This run uses the ASAP7 PDK with modified .lib files. The gates' delay, capacitance and power values were changed, so the results differ from those of the original ASAP7. The other PDK files (.lef, .gds, wire RC) are unchanged.

### src/rtl/dualrail_chan_source.sv
// Clocked-to-QDI bridge: valid/ready FIFO feeding a 4-phase
// dual-rail channel, with enable synchronizer and replay mode.
module dualrail_chan_source #(
  parameter int WIDTH    = 4,
  parameter int DEPTH    = 8,
  parameter int E_ACTIVE = 1,
  parameter int SYNC     = 2,
  parameter int CNTW     = 16
) (
  input  logic             clk,
  input  logic             rst_n,
  input  logic             in_valid,
  output logic             in_ready,
  input  logic [WIDTH-1:0] in_data,
  input  logic             loop_en,
  output logic [WIDTH-1:0] d_t,
  output logic [WIDTH-1:0] d_f,
  input  logic             e,
  output logic             busy,
  output logic [CNTW-1:0]  tok_count
);

  localparam int AW = $clog2(DEPTH);
  localparam logic E_LVL = (E_ACTIVE != 0);
  localparam logic [AW:0] P_ONE = 1;
  localparam logic [CNTW-1:0] C_ONE = 1;

  typedef enum logic [1:0] {
    IDLE,
    DATA,
    NEUT
  } state_t;

  state_t           state;
  logic [SYNC-1:0]  sync_q;
  logic             e_s;

  logic [WIDTH-1:0] mem [DEPTH];
  logic [AW:0]      wr_ptr;
  logic [AW:0]      rd_ptr;
  logic [AW:0]      rp;
  logic [AW:0]      cur_ptr;
  logic [AW:0]      head_ptr;
  logic [AW:0]      nxt_rp;
  logic             loop_act;
  logic             cur_loop;
  logic             full;
  logic             empty;
  logic             push;
  logic             pop;
  logic             done;

  // Bring the receiver enable into the clock domain, reset to "not ready"
  always_ff @(posedge clk or negedge rst_n) begin
    if (!rst_n) sync_q <= {SYNC{~E_LVL}};
    else        sync_q <= {sync_q[SYNC-2:0], e};
  end

  assign e_s = ~(sync_q[SYNC-1] ^ E_LVL);

  assign full  = (wr_ptr[AW] != rd_ptr[AW]) &&
                 (wr_ptr[AW-1:0] == rd_ptr[AW-1:0]);
  assign empty = (wr_ptr == rd_ptr);

  assign in_ready = rst_n & ~full & ~loop_en;
  assign push     = in_valid & in_ready;
  assign done     = (state == DATA) & ~e_s;
  assign pop      = done & ~cur_loop;

  assign head_ptr = (loop_en & loop_act) ? rp : rd_ptr;
  assign nxt_rp   = cur_ptr + P_ONE;

  assign busy = (state != IDLE) | ~empty;

  // FIFO storage, written on accepted pushes
  always_ff @(posedge clk) begin
    if (push) mem[wr_ptr[AW-1:0]] <= in_data;
  end

  // Handshake FSM, FIFO pointers, replay pointer and token counter
  always_ff @(posedge clk or negedge rst_n) begin
    if (!rst_n) begin
      state     <= IDLE;
      d_t       <= '0;
      d_f       <= '0;
      wr_ptr    <= '0;
      rd_ptr    <= '0;
      rp        <= '0;
      cur_ptr   <= '0;
      loop_act  <= 1'b0;
      cur_loop  <= 1'b0;
      tok_count <= '0;
    end else begin
      if (push) wr_ptr <= wr_ptr + P_ONE;
      if (pop)  rd_ptr <= rd_ptr + P_ONE;
      unique case (state)
        IDLE: begin
          loop_act <= loop_en;
          if (loop_en & ~loop_act) rp <= rd_ptr;
          if (e_s & ~empty) begin
            state    <= DATA;
            d_t      <= mem[head_ptr[AW-1:0]];
            d_f      <= ~mem[head_ptr[AW-1:0]];
            cur_ptr  <= head_ptr;
            cur_loop <= loop_en;
          end
        end
        DATA: begin
          if (!e_s) begin
            state     <= NEUT;
            d_t       <= '0;
            d_f       <= '0;
            tok_count <= tok_count + C_ONE;
            if (cur_loop)
              rp <= (nxt_rp == wr_ptr) ? rd_ptr : nxt_rp;
          end
        end
        NEUT: begin
          if (e_s) state <= IDLE;
        end
        default: state <= IDLE;
      endcase
    end
  end

endmodule

### config.mk
export PLATFORM = asap7
export DESIGN_NAME = dualrail_chan_source
export DESIGN_NICKNAME = d
export VERILOG_FILES = /design/src/rtl/dualrail_chan_source.sv
export SDC_FILE = /design/constraint.sdc
export NUM_CORES = 1
export LEC_CHECK = 0
export ABC_AREA = 1
export BC_NLDM_LIB_FILES = /design/modified/asap7sc7p5t_AO_RVT_FF_nldm_211120.lib /design/modified/asap7sc7p5t_INVBUF_RVT_FF_nldm_220122.lib /design/modified/asap7sc7p5t_OA_RVT_FF_nldm_211120.lib /design/modified/asap7sc7p5t_SIMPLE_RVT_FF_nldm_211120.lib /design/modified/asap7sc7p5t_SEQ_RVT_FF_nldm_220123.lib
export CORE_ASPECT_RATIO = 1.4
export CORE_UTILIZATION = 40
export CORNER = BC
export CTS_CLUSTER_DIAMETER = 50
export DETAILED_ROUTE_END_ITERATION = 10
export DONT_BUFFER_PORTS = 1
export GPL_TIMING_DRIVEN = 0
export PLACE_DENSITY = 0.64
export SETUP_SLACK_MARGIN = 30.0
export SLEW_MARGIN = 10
export SYNTH_ARGS = -nofsm -noshare
export SYNTH_HDL_FRONTEND = slang
export SYNTH_SLANG_ARGS = --single-unit
### constraint.sdc
# times in ps, capacitances in fF
create_clock -name clk -period 300 [get_ports clk]
set_clock_uncertainty 15 [all_clocks]
set_input_delay 45 -clock clk [delete_from_list [all_inputs] [get_ports clk]]
set_output_delay 45 -clock clk [all_outputs]
set_load 2 [all_outputs]
### asap7_excerpts/config.mk
# Excerpt of asap7/config.mk
# The design's config.mk overrides what is set with ?=.
export DONT_USE_CELLS          = *x1p*_ASAP7* *xp*_ASAP7*
export DONT_USE_CELLS          += SDF* ICG*
export IO_PLACER_H             ?= M4
export IO_PLACER_V             ?= M5
export MIN_ROUTING_LAYER       ?= M2
export MIN_CLK_ROUTING_LAYER   ?= M4
export MAX_ROUTING_LAYER       ?= M7
### asap7_excerpts/tech.lef
# Excerpt of asap7/lef/asap7_tech_1x_201209.lef
LAYER M1
  TYPE ROUTING ;
  DIRECTION VERTICAL ;
  PITCH 0.036 ;
  WIDTH 0.018 ;
END M1
LAYER M2
  TYPE ROUTING ;
  DIRECTION HORIZONTAL ;
  WIDTH 0.018 ;
  PITCH 0.045 0.036 ;
END M2
LAYER M3
  TYPE ROUTING ;
  DIRECTION VERTICAL ;
  PITCH 0.036 ;
  WIDTH 0.018 ;
END M3
LAYER M4
  TYPE ROUTING ;
  DIRECTION HORIZONTAL ;
  PITCH 0.048 ;
  WIDTH 0.024 ;
END M4
LAYER M5
  TYPE ROUTING ;
  DIRECTION VERTICAL ;
  PITCH 0.048 ;
  WIDTH 0.024 ;
END M5
LAYER M6
  TYPE ROUTING ;
  DIRECTION HORIZONTAL ;
  PITCH 0.064 ;
  WIDTH 0.032 ;
END M6
LAYER M7
  TYPE ROUTING ;
  DIRECTION VERTICAL ;
  PITCH 0.064 ;
  WIDTH 0.032 ;
  TYPE ROUTING ;
  DIRECTION VERTICAL ;
END M7
# Excerpt of asap7/lef/asap7sc7p5t_28_R_1x_220121a.lef
SITE asap7sc7p5t
  CLASS CORE ;
  SIZE 0.054 BY 0.270 ;
END asap7sc7p5t
### asap7_excerpts/setRC.tcl
# Excerpt of asap7/setRC.tcl
# Resistance in kohm and capacitance in fF, per um of wire. Final timing uses extracted values instead.
set_layer_rc -layer M2 -resistance 4.62311E-02 -capacitance 1.84542E-01
set_layer_rc -layer M3 -resistance 3.63251E-02 -capacitance 1.53955E-01
set_layer_rc -layer M4 -resistance 2.03083E-02 -capacitance 1.89434E-01
set_layer_rc -layer M5 -resistance 1.93005E-02 -capacitance 1.71593E-01
set_layer_rc -layer M6 -resistance 1.18619E-02 -capacitance 1.76146E-01
set_layer_rc -layer M7 -resistance 1.25311E-02 -capacitance 1.47030E-01
set_wire_rc -signal -resistance 3.23151E-02 -capacitance 1.73323E-01
set_wire_rc -clock -resistance 5.13971E-02 -capacitance 1.44549E-01
### asap7_excerpts/modified/cells.lib
/* Modified .lib (not the original ASAP7 values) */
/* Excerpt of the modified library that the flow read. It holds, for a selection of cell families,
   the type with the most total area after synthesis (run 1). It also covers part of the worst setup
   path after layout (run 1). Delay tables are given for some arcs of that path, cut to the rows and
   columns near its slews and loads. Of an arc's conditions, only those that set its delay on the
   path are kept. Further tables are examples, with their first few index points only. Units and
   nominal conditions, the same in each file, are given once. Other cells, attributes and tables are
   omitted. */
/* /design/modified/asap7sc7p5t_AO_RVT_FF_nldm_211120.lib (modified) */
library (asap7sc7p5t_AO_RVT_FF_nldm_211120) {
  delay_model : table_lookup;
  capacitive_load_unit (1,ff);
  leakage_power_unit : "1pW";
  time_unit : "1ps";
  voltage_unit : "1V";
  nom_voltage : 0.77;
  lu_table_template (delay_template_7x7_x1) {
    variable_1 : input_net_transition;
    variable_2 : total_output_net_capacitance;
  }
  cell (AOI21x1_ASAP7_75t_R) {
    area : 0.11664;
    leakage_power () {
      value : 89.6798;
    }
    pin (Y) {
      direction : output;
      function : "(!A1 * !B) + (!A2 * !B)";
      timing () {
        related_pin : "A1";
        timing_sense : negative_unate;
        timing_type : combinational;
        cell_rise (delay_template_7x7_x1) {
          index_1 ("5, 10, 20");
          index_2 ("0.36, 0.72");
          values ( \
            "9.48934, 11.1369", \
            "10.9843, 12.8159", \
            "13.0296, 15.1386" \
          );
        }
      }
    }
    pin (A1) {
      direction : input;
      capacitance : 1.37617;
    }
    pin (A2) {
      direction : input;
      capacitance : 1.20964;
    }
    pin (B) {
      direction : input;
      capacitance : 1.3782;
    }
  }
}
/* /design/modified/asap7sc7p5t_INVBUF_RVT_FF_nldm_220122.lib (modified) */
library (asap7sc7p5t_INVBUF_RVT_FF_nldm_211120) {
  lu_table_template (delay_template_7x7_x1) {
    variable_1 : input_net_transition;
    variable_2 : total_output_net_capacitance;
  }
  power_lut_template (power_template_7x7_x1) {
    variable_1 : input_transition_time;
    variable_2 : total_output_net_capacitance;
  }
  cell (BUFx6f_ASAP7_75t_R) {
    area : 0.1458;
    leakage_power () {
      value : 177.432;
    }
    pin (Y) {
      direction : output;
      function : "A";
      timing () {
        related_pin : "A";
        timing_sense : positive_unate;
        timing_type : combinational;
        cell_fall (delay_template_7x7_x1) {
          index_1 ("10, 20, 40");
          index_2 ("2.88, 5.76");
          values ( \
            "18.8448, 21.1276", \
            "23.1812, 25.4994", \
            "29.4051, 31.8519" \
          );
        }
      }
    }
    pin (A) {
      direction : input;
      capacitance : 1.22651;
    }
  }
  cell (INVx1_ASAP7_75t_R) {
    area : 0.04374;
    leakage_power () {
      value : 27.0714;
    }
    pin (Y) {
      direction : output;
      function : "!A";
      timing () {
        related_pin : "A";
        timing_sense : negative_unate;
        timing_type : combinational;
        cell_rise (delay_template_7x7_x1) {
          index_1 ("5, 10");
          index_2 ("0.72, 1.44");
          values ( \
            "4.7877, 6.60815", \
            "6.15016, 8.15834" \
          );
        }
      }
      internal_power () {
        related_pin : "A";
        rise_power (power_template_7x7_x1) {
          index_1 ("5, 10, 20");
          index_2 ("0.72, 1.44, 2.88");
          values ( \
            "0.167042, 0.172038, 0.176137", \
            "0.160833, 0.163839, 0.166883", \
            "0.163002, 0.164177, 0.165157" \
          );
        }
      }
    }
    pin (A) {
      direction : input;
      capacitance : 0.752088;
    }
  }
}
/* /design/modified/asap7sc7p5t_OA_RVT_FF_nldm_211120.lib (modified) */
library (asap7sc7p5t_OA_RVT_FF_nldm_211120) {
  lu_table_template (delay_template_7x7_x1) {
    variable_1 : input_net_transition;
    variable_2 : total_output_net_capacitance;
  }
  cell (OA21x2_ASAP7_75t_R) {
    area : 0.10206;
    leakage_power () {
      value : 95.8983;
    }
    pin (Y) {
      direction : output;
      function : "(A1 * B) + (A2 * B)";
      timing () {
        related_pin : "A1";
        timing_sense : positive_unate;
        timing_type : combinational;
        cell_rise (delay_template_7x7_x1) {
          index_1 ("5, 10, 20");
          index_2 ("1.44, 2.88, 5.76");
          values ( \
            "26.8262, 31.1666, 38.6014", \
            "29.3328, 33.6743, 41.1033", \
            "34.1387, 38.4355, 45.8493" \
          );
        }
      }
    }
    pin (A1) {
      direction : input;
      capacitance : 0.482318;
    }
    pin (A2) {
      direction : input;
      capacitance : 0.505822;
    }
    pin (B) {
      direction : input;
      capacitance : 0.49633;
    }
  }
}
/* /design/modified/asap7sc7p5t_SIMPLE_RVT_FF_nldm_211120.lib (modified) */
library (asap7sc7p5t_SIMPLE_RVT_FF_nldm_250407) {
  lu_table_template (delay_template_7x7) {
    variable_1 : input_net_transition;
    variable_2 : total_output_net_capacitance;
  }
  power_lut_template (power_template_7x7) {
    variable_1 : input_transition_time;
    variable_2 : total_output_net_capacitance;
  }
  cell (AND2x2_ASAP7_75t_R) {
    area : 0.08748;
    cell_leakage_power : 53.9198;
    leakage_power () {
      value : 53.9198;
    }
    pin (Y) {
      direction : output;
      function : "(A * B)";
      timing () {
        related_pin : "A";
        timing_sense : positive_unate;
        timing_type : combinational;
        cell_rise (delay_template_7x7) {
          index_1 ("5, 10, 20");
          index_2 ("1.44, 2.88, 5.76");
          values ( \
            "18.0316, 21.1191, 26.4451", \
            "19.2351, 22.3197, 27.6387", \
            "21.3831, 24.484, 29.8188" \
          );
        }
      }
    }
    pin (A) {
      direction : input;
      capacitance : 0.588148;
    }
    pin (B) {
      direction : input;
      capacitance : 0.600091;
    }
  }
  cell (NAND2x1_ASAP7_75t_R) {
    area : 0.08748;
    cell_leakage_power : 48.195;
    leakage_power () {
      value : 48.195;
    }
    pin (Y) {
      direction : output;
      function : "(!A) + (!B)";
      timing () {
        related_pin : "A";
        timing_sense : negative_unate;
        timing_type : combinational;
        cell_rise (delay_template_7x7) {
          index_1 ("5, 10");
          index_2 ("0.72, 1.44");
          values ( \
            "9.22838, 11.6111", \
            "11.1788, 13.5758" \
          );
        }
      }
    }
    pin (A) {
      direction : input;
      capacitance : 1.03582;
    }
    pin (B) {
      direction : input;
      capacitance : 1.03733;
    }
  }
  cell (NOR2x1_ASAP7_75t_R) {
    area : 0.08748;
    cell_leakage_power : 39.4507;
    leakage_power () {
      value : 39.4507;
    }
    pin (Y) {
      direction : output;
      function : "(!A * !B)";
      internal_power () {
        related_pin : "B";
        rise_power (power_template_7x7) {
          index_1 ("5, 10, 20");
          index_2 ("0.72, 1.44, 2.88");
          values ( \
            "0.664366, 0.679719, 0.692068", \
            "0.647295, 0.660028, 0.676808", \
            "0.644279, 0.650739, 0.661441" \
          );
        }
      }
    }
    pin (A) {
      direction : input;
      capacitance : 0.882446;
    }
    pin (B) {
      direction : input;
      capacitance : 0.894394;
    }
  }
  cell (NOR2x2_ASAP7_75t_R) {
    area : 0.1458;
    pin (Y) {
      direction : output;
      function : "(!A * !B)";
      timing () {
        related_pin : "A";
        timing_sense : negative_unate;
        timing_type : combinational;
        cell_rise (delay_template_7x7) {
          index_1 ("10, 20");
          index_2 ("2.88, 5.76");
          values ( \
            "9.82626, 13.5384", \
            "11.7307, 15.8504" \
          );
        }
      }
      timing () {
        related_pin : "B";
        timing_sense : negative_unate;
        timing_type : combinational;
        cell_fall (delay_template_7x7) {
          index_1 ("10, 20");
          index_2 ("1.44, 2.88");
          values ( \
            "7.06292, 9.003", \
            "8.75629, 11.3219" \
          );
        }
      }
    }
    pin (A) {
      direction : input;
      capacitance : 1.70773;
    }
    pin (B) {
      direction : input;
      capacitance : 1.80353;
    }
  }
  cell (OR3x2_ASAP7_75t_R) {
    area : 0.10206;
    pin (Y) {
      direction : output;
      function : "(A) + (B) + (C)";
      timing () {
        related_pin : "C";
        timing_sense : positive_unate;
        timing_type : combinational;
        cell_fall (delay_template_7x7) {
          index_1 ("5, 10");
          index_2 ("2.88, 5.76");
          values ( \
            "30.9078, 36.2365", \
            "31.9137, 37.2411" \
          );
        }
      }
    }
    pin (A) {
      direction : input;
      capacitance : 0.530203;
    }
    pin (B) {
      direction : input;
      capacitance : 0.496639;
    }
    pin (C) {
      direction : input;
      capacitance : 0.52116;
    }
  }
  cell (OR4x1_ASAP7_75t_R) {
    area : 0.10206;
    cell_leakage_power : 71.7046;
    leakage_power () {
      value : 71.7046;
    }
    pin (Y) {
      direction : output;
      function : "(A) + (B) + (C) + (D)";
    }
    pin (A) {
      direction : input;
      capacitance : 0.532113;
    }
    pin (B) {
      direction : input;
      capacitance : 0.497052;
    }
    pin (C) {
      direction : input;
      capacitance : 0.495991;
    }
    pin (D) {
      direction : input;
      capacitance : 0.510659;
    }
  }
  cell (TIEHIx1_ASAP7_75t_R) {
    area : 0.04374;
    cell_leakage_power : 0.648635;
    leakage_power () {
      value : 0.648635;
    }
    pin (H) {
      direction : output;
      function : "1";
    }
  }
  cell (XOR2x2_ASAP7_75t_R) {
    area : 0.16038;
    cell_leakage_power : 100.941;
    leakage_power () {
      value : 100.941;
    }
    pin (Y) {
      direction : output;
      function : "(A * !B) + (!A * B)";
      timing () {
        related_pin : "B";
        timing_sense : positive_unate;
        timing_type : combinational;
        when : "!A";
        cell_fall (delay_template_7x7) {
          index_1 ("5, 10");
          index_2 ("1.44, 2.88, 5.76");
          values ( \
            "19.8945, 22.6261, 27.1138", \
            "21.1616, 23.8918, 28.3834" \
          );
        }
      }
    }
    pin (A) {
      direction : input;
      capacitance : 0.816577;
    }
    pin (B) {
      direction : input;
      capacitance : 0.887027;
    }
  }
}
/* /design/modified/asap7sc7p5t_SEQ_RVT_FF_nldm_220123.lib (modified) */
library (asap7sc7p5t_SEQ_RVT_FF_nldm_220123) {
  lu_table_template (delay_template_7x7) {
    variable_1 : input_net_transition;
    variable_2 : total_output_net_capacitance;
  }
  power_lut_template (passive_power_template_7x1) {
    variable_1 : input_transition_time;
  }
  cell (DFFASRHQNx1_ASAP7_75t_R) {
    area : 0.37908;
    leakage_power () {
      value : 139.19;
    }
    pin (QN) {
      direction : output;
      function : "IQN";
      timing () {
        related_pin : "CLK";
        timing_sense : non_unate;
        timing_type : rising_edge;
        cell_fall (delay_template_7x7) {
          index_1 ("20, 40");
          index_2 ("0.72, 1.44");
          values ( \
            "54.3395, 59.5493", \
            "59.8592, 65.0645" \
          );
        }
      }
    }
    pin (CLK) {
      direction : input;
      capacitance : 0.437742;
      internal_power () {
        when : "(!D * !RESETN * !SETN * !QN)";
        rise_power (passive_power_template_7x1) {
          index_1 ("5, 10");
          values ( \
            "0.36795, 0.362626" \
          );
        }
      }
    }
    pin (D) {
      direction : input;
      capacitance : 0.542383;
    }
    pin (RESETN) {
      direction : input;
      capacitance : 0.698531;
    }
    pin (SETN) {
      direction : input;
      capacitance : 1.01308;
    }
    ff (IQN,IQNN) {
      clear : "!SETN";
      clocked_on : "CLK";
      next_state : "!D";
      preset : "!RESETN";
    }
  }
}
The following results are with the modified .lib, not the original.
# Yosys cells after proc, flatten, opt, wreduce, memory -nomap -nowiden
# Memory sizes are Yosys's and may differ from the RTL's.
# Index checks and enable logic that the tools add are counted.
[op_classes]
shift = 0
n_lt_le_gt_ge = 0
reduce_logical = 9
div_mod_pow = 0
addsub = 4
eq_ne = 11
bitwise_logic = 16
mux = 17
n_mul = 0
[op_table]
columns = ["operator", "count"]
rows = [
  ["4-bit two-way mux", 8],
  ["4-bit one-hot mux with 2 select lines", 3],
  ["16-bit by 1-bit adder with 16-bit output (second input constant)", 1],
  ["4-bit by 1-bit adder with 4-bit output (second input constant)", 3],
  ["2-bit inequality test (second input constant)", 5],
  ["1-bit bitwise AND", 8],
  ["4-bit == test", 2],
  ["2-bit two-way mux", 3],
  ["1-bit inverter", 6],
  ["2-bit one-hot mux with 3 select lines", 1],
  ["3-bit AND reduction", 2],
  ["4-bit inverter", 1],
  ["2-bit AND reduction", 2],
  ["4-bit AND reduction", 1],
  ["2-bit nonzero test", 2],
  ["3-bit == test", 1],
  ["2-bit by 1-bit == test with 1-bit output (second input constant)", 1],
  ["2-bit == test (second input constant)", 1],
  ["2-bit zero test", 1],
  ["1-bit two-way mux", 2],
  ["1-bit logical AND", 1],
  ["1-bit inequality test", 1],
  ["1-bit OR", 1],
]
[totals]
register_bits = 46
latchBits = 0
ram_bits = 32
out_inout_bits = 26
mem_count = 1
mem_bits_ro = 0
[memory_table]
columns = ["memory", "depth", "word_bits", "read_ports", "rd_ports_with_merged_regs", "write_ports", "line", "rtl"]
rows = [
  ["mem", 8, 4, 1, 0, 1, "38", "logic [WIDTH-1:0] mem [DEPTH];"],
]

# Logic depth before layout (Yosys ltp)
# Gate-level depths: netlist (run 1).
[logic_depth]
word_depth = 8
ltp_mapped = 13
ltp_nobuf = 12

# Worst setup path after synthesis (run 1)
# No wires, ideal clock.
[synth_path]
path_kind = "reg2reg"
from = "register wr_ptr[1]"
to = "register wr_ptr[3]"
required_time_ps = 265.5
setup_slack_ps = 35.0
setup_time_ps = 19.5
path_buffers = 2
period_less_slack_ps = 265.0
path_stages_with_launch = 9
arrival_ps = 230.5
path_cell_list = "DFFASRHQNx1 > BUFx6f > XOR2x1 > OR3x2 > NOR2x2 > NOR3x2 > BUFx12f > AND2x2 > XOR2x2"
[synth_via]
elab_chain_cells = 6
word_cells_on_any_way = 7
[synth_rtl]
columns = ["item", "line", "rtl"]
rows = [
  ["start, declared", "39", "logic [AW:0] wr_ptr;"],
  ["start signal, assigned", "94", "if (push) wr_ptr <= wr_ptr + P_ONE;"],
  ["3-bit == test", "62", "(wr_ptr[AW-1:0] == rd_ptr[AW-1:0]);"],
  ["1-bit logical AND", "61", "assign full = (wr_ptr[AW] != rd_ptr[AW]) &&"],
  ["1-bit inverter", "65", "assign in_ready = rst_n & ~full & ~loop_en;"],
  ["1-bit bitwise AND (2 in a row)", "65", ""],
  ["1-bit bitwise AND", "66", "assign push = in_valid & in_ready;"],
]
# Several ways; a longest one is shown, not always the timed one.
# A chain may end at the register's enable or synchronous reset.

# Worst setup path after layout (run 1)
[layout_path]
from = "register wr_ptr[2]"
to = "output in_ready"
[layout_via]
elab_chain_cells = 5
[layout_rtl]
columns = ["item", "line", "rtl"]
rows = [
  ["3-bit == test", "62", ""],
  ["1-bit logical AND", "61", ""],
  ["1-bit inverter", "65", ""],
  ["1-bit bitwise AND (2 in a row)", "65", ""],
  ["end, declared", "13", "output logic in_ready,"],
]
# Every way passes these cells.

# Use of the excerpt's cells after synthesis (run 1)
[synth_cells_by_type]
columns = ["cell_type", "count", "area_um2"]
rows = [
  ["DFFASRHQNx1", 46, 17.438],
  ["NOR2x1", 166, 14.522],
  ["INVx1", 108, 4.724],
  ["XOR2x2", 24, 3.849],
  ["AND2x2", 28, 2.449],
  ["NAND2x1", 28, 2.449],
  ["AOI21x1", 8, 0.933],
  ["NOR2x2", 6, 0.875],
  ["BUFx6f", 5, 0.729],
  ["OR4x1", 4, 0.408],
  ["OA21x2", 2, 0.204],
  ["OR3x2", 1, 0.102],
  ["TIEHIx1", 1, 0.044],
  ["other types (16)", 134, 22.249],
  ["total", 561, 70.975],
]

# Worst setup path after layout (run 1), arc by arc
# With extracted wires. A load is pins plus wire; the timer also models wire resistance, so a delay can differ from the table's value at that load.
[layout_path_start]
path_kind = "reg2out"
launch_clock_arrival_ps = 66.7
[layout_arcs]
columns = ["cell_type", "arc", "edge_in_out", "input_wire_delay_ps", "input_slew_ps", "load_cap_fF", "arc_delay_ps", "t_out_ps"]
rows = [
  ["DFFASRHQNx1", "CLK -> QN", "rise -> fall", 0.0, 22.1, 1.29, 59.0, 125.7],
  ["BUFx6f", "A -> Y", "fall -> fall", 0.1, 24.0, 1.73, 23.4, 149.3],
  ["XOR2x2", "B -> Y", "fall -> fall", 0.2, 7.6, 0.70, 19.2, 168.6],
  ["OR3x2", "C -> Y", "fall -> fall", 0.1, 7.4, 3.51, 32.5, 201.1],
  ["NOR2x2", "A -> Y", "fall -> rise", 0.1, 17.8, 4.77, 13.6, 214.9],
  ["NOR2x2", "B -> Y", "rise -> fall", 0.6, 19.0, 2.19, 9.8, 225.3],
]
[layout_capture]
arrival_ps = 225.5
required_time_ps = 240.0
setup_slack_ps = 14.5

The following results are with the modified .lib, not the original.
==> results of run 1 <==
## routing by layer
layer	share of wire (%)	up-vias	global-route usage (%)
M1	-	1831	-
M2	37	2408	14.0
M3	57	120	16.0
M4	4.6	23	1.68
M5	1.8	0	2.00
M6	0	0	0
M7	0	-	0
## cells in the final DEF, fill, tap and decap left out, types with 8 or more instances in the layout
cell type    netlist  routed
INVx1            108     105
TIEHIx1            1      46
NAND2x1           28      24
NOR2x1           166     157
BUFx3              5      23
BUFx4              0       9
NOR3x1            41      41
BUFx6f             5      13
DFFHQNx1          32      32
AOI21x1            8       8
DFFASRHQNx1       46      46
AND2x2            28      23
NOR2x2             6      15
BUFx2              4      24
XOR2x2            24      24
AND3x1            27      27
## critical path, delay by kind of cell (launching register included)
family        cells  cell delay, ps
buf+inv           1              23
simple gates      3              56
xor+xnor          1              19
flops             1              59
## sequential cells by signal (all words and copies together) (netlist names), 4 cells and up
signal,cells
cur_ptr,4
d_f,4
d_t,4
mem,32
rd_ptr,4
rp,4
tok_count,16
wr_ptr,4
## final timing paths
kind | end | slack, ps
min in group clk | mem[3][3] | 3
max reg2reg | wr_ptr[1] | 21
min reg2reg | sync_q[1] | 24
min | tok_count[14] | 3
max in group asynchronous | wr_ptr[0] | 219
max | in_ready | 14
## where the power goes
group | switching [mW] | total (mW) | internal (mW) | leakage (nW)
combinational | 0.752 | 1.44 | 0.690 | 26.3
clock | 0.127 | 0.232 | 0.104 | 0.885
sequential | 0.0954 | 0.793 | 0.698 | 7.38
## cell type report
cell class              instances  area, um^2  area share (%)
clock buffers                  12        1.43            1.68
repair buffers                 52        5.07            5.98
inverters                     111        4.96            5.84
plain buffers                  15        2.46            2.90
tie cells                      46        2.01            2.37
clock inverters                 3       0.204           0.240
well taps                     116        3.38            3.98
multi-input cells             356        38.6            45.5
flip-flops and latches         78        26.8            31.5
## logic make-up after synthesis
| family | share of synthesized area [%] |
|---|---|
| simple gates | 43.7 |
| buf+inv | 9.33 |
| flops | 37.7 |
| xor+xnor | 6.35 |
| compound gates | 2.83 |
| other cells | 0.0616 |
## through the flow
step           util, %  instance area [um^2]  hold WS [ps]  power, mW  setup slack, ps
4_1_cts           46.6                  81.6         0.176       2.40             10.9
2_1_floorplan        -                  72.9          7.52       1.98             35.0
6_report          48.5                  84.9          3.15       2.47             14.5
3_5_place_dp      43.6                  76.3          8.05       2.10             16.0
3_3_place_gp      43.6                  76.3          8.03       2.09             14.7
5_1_grt           48.5                  84.9         0.746       2.57             3.36
## what timing repair did
item,CTS,global route
setup buffers,12,13
cloned,2,3
endpoints found under the setup margin,25,54
hold buffers,20,2
gates resized for setup,21,32
endpoints found under the hold margin,81,2
pin swaps,3,13
==> summary.md, run 1 <==
| Metric | Value |
|---|---|
| Fraction of layout instances using a drive strength above 1 | between 20 and 25% |
| # placed instances | 722 |
| Die Ht | 17.8 um |
| Buffers on Ports | 0 |
| Worst-Margin Slew | a little under 200 ps |
| Post-layout nets | ~680 |
| Sequential share of the synthesized area | 37.7% |
| Worst EP required | between 200 and 250 ps |
| Vias in the first global route | between 4000 and 5000 |
| Mapped Cells | roughly 560 |
| Synth Cell Area | between 70 and 80 um^2 |
| ANT cells | 0 |
| Core area | about 180 um^2 |
| Top_reg_cell synth | DFFASRHQNx1 |
| Final worst path period need | around 290 ps |
| Critical Path AT | about 230 ps |
| Worst VDD drop | 10500 uV |
| FILL cells | between 900 and 1000 |
| TritonCTS clock tree | built |
| CTS root buffer | BUFx4 |
| Fin crit share | 95.2% |
| Synth area leader | DFFASRHQNx1 |
| Gpl congestion | ~0.52 |
| Critical path startpoint | wr_ptr[2] |
| Clk slew on worst S/H paths | approximately 24 ps |
| Top cells by area, synth | DFFASRHQNx1 (25%), NOR2x1 (20%), DFFHQNx1 (13%), NOR3x1 (9.3%), INVx1 (6.7%) |
| CP max-delay cell | DFFASRHQNx1 |
| M4 wire len | roughly 59 um |
| Max cap viols | 0 |
| CTS Buf Count | 9 |
| Ports | 35 |
| WL final | between 1 and 1.5 mm |
| Die Wd | 13.3 um |
| Gr usage total | about 7% |
| Final setup viols | 0 |
| Synth warn | 1 |
| Clock H-tree levels | 3 |
| Remaining global-route overflow | 0 |
| Setup CP Type | register to primary output |
| First-pass GRT wire length | approximately 2.1 mm |
| Worst r2r path cells | 8 |
| M3 WL | between 700 and 800 um |
| Avg WL per Cell | ~1.6 um |
| Clock sinks | 78 |
| FFs w/ async S/R, synth | 59.0% |
| Max Fclk | between 3 and 4 GHz |
| Worst path cell trace | BUFx6f -> XOR2x2 -> OR3x2 -> NOR2x2 -> NOR2x2 |
| Initial Util | around two fifths |
| M2 wire length | roughly 470 um |
| Crit-path most repeated cell | NOR2x2 |
| Drt drc | 0 |
| Drt pass-1 iters | 3 |
| Via density | between 5 and 6 |
| Critical Path Source Type | register |
| Hold crit path type | input pin to asynchronous set/reset pin |
| Max-slew headroom | slightly below 40% |
| Layout area overhead | 19.6% |
| RSZ-0062 raised after global routing | yes |
| Outcome | completed |
| Yosys reg bits | between 70 and 80 |
| Largest net degree at the start of global routing | 47 |
| Pleak | roughly 35 nW |
| Setup tns final | 0 ps |
| Power Density | between 20000 and 30000 nW/um^2 |
| Final Max Slew Viols | 0 |
| Clock Tree Buf Depth | 2 |
| RR Startpoint | wr_ptr[2] |
| Count of cell types in the netlist | 29 |
| Final HPWL DP | slightly above 900 um |
| Clock latency on the worst-skew pair | 67 ps |
| Share of the synthesized area in the top cell type | about a quarter |
| Endpoints failing hold | 0 |
| DRT antenna net count | 0 |
| Worst setup EP type | primary output |
| DIE AREA | about 240 um^2 |
| CP peak stage delay | 59 ps |
| Most frequent cell after synthesis | NOR2x1 |
| Most frequent cells after synthesis | NOR2x1 (166), INVx1 (108), DFFASRHQNx1 (46), NOR3x1 (41), DFFHQNx1 (32) |
| Avg Cell Area, Syn | 0.127 um^2 |
| Finished Layout Cells | 789 |
| Vias | roughly 4400 |
| CP Max Fanout | 2 |
| Num rows | 58 |
| DRT iter0 DRCs | 67 |
Power figures use the tool's default switching activity.
==> inputs of run 2 (changes only) <==
Settings changed: HOLD_SLACK_MARGIN set to 8.0.
The following results are with the modified .lib, not the original.
==> run 2 against run 1 <==
Fmax about the same; die area unchanged; via count down 0.11%; total power about the same; non-clock buffer count unchanged; sequential share of layout area unchanged; largest power group unchanged; highest routed layer unchanged.
==> summary.md, run 2 (synthesized netlist as in run 1, its figures left out) <==
| Metric | Value |
|---|---|
| DRT antenna net count | 0 (unchanged) |
| Gr usage total | 6.98% (about the same) |
| Ports | 35 (unchanged) |
| Final core utilization | 48.5% (unchanged) |
| CP Max Fanout | 2 (unchanged) |
| Gpl congestion | 0.521 (unchanged) |
| CTS Buf Count | 9 (unchanged) |
| Worst setup EP type | primary output |
| Post-layout nets | 678 (unchanged) |
| DIE AREA | 235 um^2 (unchanged) |
| Min-delay src | e |
| M2 wire length | 466 um (-0.64%) |
| Vias in the first global route | 4418 (+0.30%) |
| Critical Path AT | 225 ps (about the same) |
| Setup tns final | 0 ps (unchanged) |
| Remaining global-route overflow | 0 (unchanged) |
| Buffers on Ports | 0 (unchanged) |
| Largest net degree at the start of global routing | 47 (unchanged) |
| Clock H-tree levels | 3 (unchanged) |
| Hold crit path type | input pin to register |
| DRT iter0 DRCs | 63 (-6.0%) |
| Area of placed instances | 76.3 um^2 (unchanged) |
| Commonest non-fill, non-tap cell in the layout | NOR2x1 |
| Critical Path Source Type | register |
| Flip-flop count of the largest register after layout | 32 (unchanged) |
| Worst-Margin Slew | 196 ps (-0.961 ps) |
| Worst VDD drop | 10500 uV (about the same) |
| Pleak | 34.6 nW (unchanged) |
| Power Density | 29000 nW/um^2 (about the same) |
| Clock sinks | 78 (unchanged) |
| Drt drc | 0 (unchanged) |
| Pre-CTS setup slack | 16.0 ps (unchanged) |
| Drt pass-1 iters | 3 (unchanged) |
| Clock Tree Buf Depth | 2 (unchanged) |
| Vias | 4377 (-0.11%) |
| Die Ht | 17.8 um (unchanged) |
| # placed instances | 722 (unchanged) |
| FF/Latch Area | 26.8 um^2 (unchanged) |
| Final Instance Area | 84.9 um^2 (unchanged) |
| Max-slew headroom | 38.9% (+0.30 points) |
| Final worst path period need | 285 ps (-0.134 ps) |
| Fin crit share | 95.1% (about the same) |
| Initial Util | 40.5% (unchanged) |
| Finished Layout Cells | 789 (unchanged) |
| RR Startpoint | wr_ptr[2] |
| FILL cells | 913 (-0.11%) |
| WL final | 1.28 mm (about the same) |
| Clock latency on the worst-skew pair | 67 ps (about the same) |
| Avg WL per Cell | 1.63 um (about the same) |
| Final Max Slew Viols | 0 (unchanged) |
| RSZ-0062 raised after global routing | yes |
| Max cap viols | 0 (unchanged) |
| Worst setup slack after layout | 14.6 ps (+0.134 ps) |
| M4 wire len | 60 um (+1.7%) |
| First-pass GRT wire length | 2.11 mm (about the same) |
| Area of the multi-input gates | 38.6 um^2 (unchanged) |
| Core area | 175 um^2 (unchanged) |
| CTS root buffer | BUFx4 |
| Final setup viols | 0 (unchanged) |
| Critical path startpoint | wr_ptr[2] |
| Max Fclk | 3.50 GHz (about the same) |
| Layout area overhead | 19.6% (unchanged) |
| Die Wd | 13.3 um (unchanged) |
| ANT cells | 0 (unchanged) |
| Num rows | 58 (unchanged) |
| Fraction of layout instances using a drive strength above 1 | 25.0% (unchanged) |
| TritonCTS clock tree | built |
| Final HPWL DP | 935 um (unchanged) |
| Via density | 5.55 (-0.11%) |
| Clk slew on worst S/H paths | 23 ps (about the same) |
| Setup CP Type | register to primary output |
| Commonest cells after routing, fill and taps aside | NOR2x1 (157), INVx1 (105), DFFASRHQNx1 (46), TIEHIx1 (46), NOR3x1 (41) |
| Outcome | completed |
| M3 WL | 733 um (+0.27%) |
| Worst EP required | 240 ps (about the same) |
| Endpoints failing hold | 0 (unchanged) |
==> run 2: path summary, 6_finish.rpt <==
path                            endpoint  slack, ps  cells after the start
hold reg to reg                sync_q[1]         24                      1
setup reg to reg               wr_ptr[1]         22                      8
setup / recovery                in_ready         15                      5
min in group asynchronous  tok_count[14]         20                      3
hold / removal                 sync_q[0]         12                      4
max in group asynchronous      wr_ptr[3]        202                      3
==> run 2: per-layer routing <==
metal / track usage [%] / share of wire (%)
M2: 14.0 / 36
M4: 1.68 / 4.7
M5: 2.00 / 1.8
M7: 0 / 0
M3: 16.1 / 57
M6: 0 / 0
==> run 2: worst max-delay path, cell delays in order, from the launching register on <==
cell and delay [ps]:
DFFASRHQNx1 59, BUFx6f 23, XOR2x2 19, OR3x2 32, NOR2x2 14, NOR2x2 10
==> run 2: repair_timing <==
item	in CTS	in global routing
hold endpoints to repair	81	1
setup endpoints to repair	25	54
hold buffers	21	1
pin swaps	3	13
gates resized for setup	21	32
setup buffers	12	13
gates cloned	2	3
==> run 2: area by class of cell <==
class	count	share of cell area (%)
sequential	78	31.5
tap	116	3.98
tie	46	2.37
clock buffer	12	1.68
multi-input combinational	356	45.5
inverter	111	5.84
timing repair buffer	52	5.98
clock inverter	3	0.240
buffer	15	2.90
==> run 2: per-stage QoR <==
step	power, mW	hold WS, ps
3_5_place_dp	2.10	8.05
4_1_cts	2.41	8.82
3_3_place_gp	2.09	8.03
5_1_grt	2.57	8.87
2_1_floorplan	1.98	7.52
6_report	2.47	12.2
==> run 2: power breakdown <==
group          internal, mW  switching [mW]
sequential            0.698          0.0953
combinational         0.690           0.751
clock                 0.104           0.126
==> inputs of run 3 (changes only) <==
==> constraint.sdc (replaced) <==
# times in ps, capacitances in fF
create_clock -name clk -period 300 [get_ports clk]
set_clock_uncertainty 15 [all_clocks]
set_input_delay 15 -clock clk [delete_from_list [all_inputs] [get_ports clk]]
set_output_delay 15 -clock clk [all_outputs]
set_load 2 [all_outputs]
The following results are with the modified .lib, not the original.
==> run 3 against run 2 <==
Core utilization is 0.62 points lower; count of clock-buffer cells in the layout is the same; non-clock buffer count is 10 higher; flip-flop and latch count did not move; largest cell class unchanged; register-to-register slack better by 8 ps; fmax rose by 5.4%; cell area is 1.3% lower; clock power barely moved; critical path depth rose by 2; sequential share of layout area increased by 0.41 points; highest routed layer unchanged; hold slack got worse by 0.88 ps; global-route usage fell by 0.068 points.
==> summary.md, run 3 (synthesized netlist as in run 1, its figures left out) <==
| Metric | Value |
|---|---|
| Power Density | 29000 nW/um^2 (-0.12%) |
| Ports | 35 (unchanged) |
| Avg WL per Cell | 1.58 um (-2.8%) |
| Worst VDD drop | 10300 uV (-1.8%) |
| Drt pass-1 iters | 3 (unchanged) |
| Commonest non-fill, non-tap cell in the layout | NOR2x1 |
| Critical Path Source Type | register |
| CTS root buffer | BUFx4 |
| DIE AREA | 235 um^2 (unchanged) |
| Buffers on Ports | 0 (unchanged) |
| Flip-flop count of the largest register after layout | 32 (unchanged) |
| Clock Tree Buf Depth | 2 (unchanged) |
| Max Fclk | 3.69 GHz (+5.4%) |
| P_sw | 0.959 mW (-1.4%) |
| DRT iter0 DRCs | 74 (+17%) |
| DRT antenna net count | 0 (unchanged) |
| Worst setup EP type | register |
| Clock H-tree levels | 3 (unchanged) |
| Final Instance Area | 83.8 um^2 (-1.3%) |
| M4 wire len | 64 um (+6.7%) |
| Area of placed instances | 76.3 um^2 (unchanged) |
| Outcome | completed |
| Combinational power share | 57.8% (-0.7 points) |
| Initial Util | 40.5% (unchanged) |
| WL final | 1.26 mm (-1.6%) |
| Clock share of power | 9.5% (about the same) |
| Vias | 4370 (-0.16%) |
| Via density | 5.47 (-1.4%) |
| Worst path cell trace | XOR2x2 -> OR3x2 -> NOR2x2 -> NOR3x2 -> BUFx12f -> NAND2x2 -> XOR2x2 |
| Max-slew headroom | 40.1% (+1.2 points) |
| Final Power | 2.43 mW (-1.4%) |
| CP max-delay cell | DFFASRHQNx1 |
| Gr usage total | 6.91% (-0.068 points) |
| CP peak stage delay | 73 ps (+14 ps) |
| CP Max Fanout | 6 (+4) |
| RSZ-0062 raised after global routing | yes |
| CTS Buf Count | 9 (unchanged) |
| Highest routed layer | M5 |
| Final HPWL DP | 935 um (unchanged) |
| Layout area overhead | 18.1% |
| Final worst path period need | 271 ps (-14.7 ps) |
| Pleak | 33.1 nW (-4.3%) |
| WP buf/inv | 1 (unchanged) |
| Die Wd | 13.3 um (unchanged) |
| M3 WL | 708 um (-3.4%) |
| Commonest cells after routing, fill and taps aside | NOR2x1 (162), INVx1 (106), DFFASRHQNx1 (46), TIEHIx1 (46), NOR3x1 (41) |
| Seq pwr share | 32.8% (+0.6 points) |
| Crit-path most repeated cell | XOR2x2 |
| Post-layout nets | 688 (+1.5%) |
| Clock sinks | 78 (unchanged) |
| Worst EP required | 338 ps (+98 ps) |
| Fraction of layout instances using a drive strength above 1 | 25.0% (+0.074 points) |
| Vias in the first global route | 4473 (+1.2%) |
| Setup CP Type | register to register |
| M2 wire length | 468 um (+0.43%) |
| Endpoints failing hold | 0 (unchanged) |
| Worst-Margin Slew | 192 ps (-3.75 ps) |
| Hold crit path type | input pin to asynchronous set/reset pin |
| Fin crit share | 90.2% (-4.9 points) |
| Critical Path AT | 309 ps (+84 ps) |
| Finished Layout Cells | 799 (+1.3%) |
| Num rows | 58 (unchanged) |
| Final core utilization | 47.9% (-0.62 points) |
| First-pass GRT wire length | 2.10 mm (-0.38%) |
| TritonCTS clock tree | built |
| Net Sw Frac | 39.5% (about the same) |
| CP top delay family | simple AND/OR/NAND/NOR gates |
| Gpl congestion | 0.521 (unchanged) |
| Final Max Slew Viols | 0 (unchanged) |
| Clock latency on the worst-skew pair | 67 ps (about the same) |
| Final setup viols | 0 (unchanged) |
| Largest net degree at the start of global routing | 47 (unchanged) |
| FILL cells | 913 (unchanged) |
| Max cap viols | 0 (unchanged) |
| ANT cells | 0 (unchanged) |
| Drt drc | 0 (unchanged) |
| Clk slew on worst S/H paths | 23 ps (about the same) |
| Die Ht | 17.8 um (unchanged) |
| Remaining global-route overflow | 0 (unchanged) |
| Core area | 175 um^2 (unchanged) |
| Setup tns final | 0 ps (unchanged) |
| # placed instances | 722 (unchanged) |
| Cell-internal power | 1.47 mW (-1.4%) |
==> run 3: cell types whose count changed in the layout (fill, tap and decap cells not counted), moves of 4 or more <==
| cell | previous run | this run |
|---|---|---|
| AND2x2 | 23 | 27 |
| AND2x4 | 5 | 1 |
| BUFx12f | 7 | 1 |
| BUFx2 | 24 | 40 |
| NOR2x1 | 157 | 162 |
| NOR2x2 | 15 | 10 |
==> run 3: stage by stage <==
stage	worst slack, ps	hold WS, ps
6_report	29.3	11.3
3_5_place_dp	16.0	-21.9
5_1_grt	19.6	13.8
4_1_cts	27.8	11.2
2_1_floorplan	35.0	-22.5
3_3_place_gp	14.7	-22.0
==> run 3: final cells by class <==
type	instances	area [um^2]	area share [%]
multi-input combinational	356	38.0	45.4
sequential	78	26.8	31.9
timing repair buffer	62	5.00	5.97
inverter	111	4.94	5.90
tap	116	3.38	4.04
buffer	15	2.06	2.45
tie	46	2.01	2.40
clock buffer	12	1.43	1.70
clock inverter	3	0.204	0.244
==> run 3: repair_timing <==
item                                    in CTS  in global routing
resized for setup                           11                 13
hold buffers                                38                  0
gates cloned                                 0                  1
endpoints found under the setup margin      24                 41
setup buffers                                9                 14
pin swaps                                    0                 10
hold endpoints to repair                    96                  0
==> run 3: tightest hold or removal path: cells and delay by family <==
kind	cells	cell delay (ps)
buffers and inverters	4	125
==> run 3: power by group through the flow <==
stage / registers (mW) / clock network [mW] / logic [mW]
finish: 0.796 / 0.231 / 1.40
global route: 0.807 / 0.248 / 1.48
CTS: 0.796 / 0.235 / 1.35
detailed placement: 0.817 / 0 / 1.28
global placement: 0.815 / 0 / 1.27
floorplan: 0.805 / 0 / 1.17
==> run 3: metal layers <==
metal	global-route usage, %	up-vias
M7	0	-
M6	0	0
M5	1.95	0
M4	1.73	23
M3	15.7	125
M2	14.0	2371
M1	-	1851
==> run 3: path summary, 6_finish.rpt <==
path,endpoint,slack [ps],start,depth (start not counted)
min reg2reg,sync_q[1],23,sync_q[0],1
max,wr_ptr[1],29,rd_ptr[2],7
max reg2reg,wr_ptr[1],29,rd_ptr[2],7
max in group asynchronous,wr_ptr[2],212,rst_n,4
min,d_t[0],11,rst_n,4
min in group clk,mem[3][2],13,rst_n,7
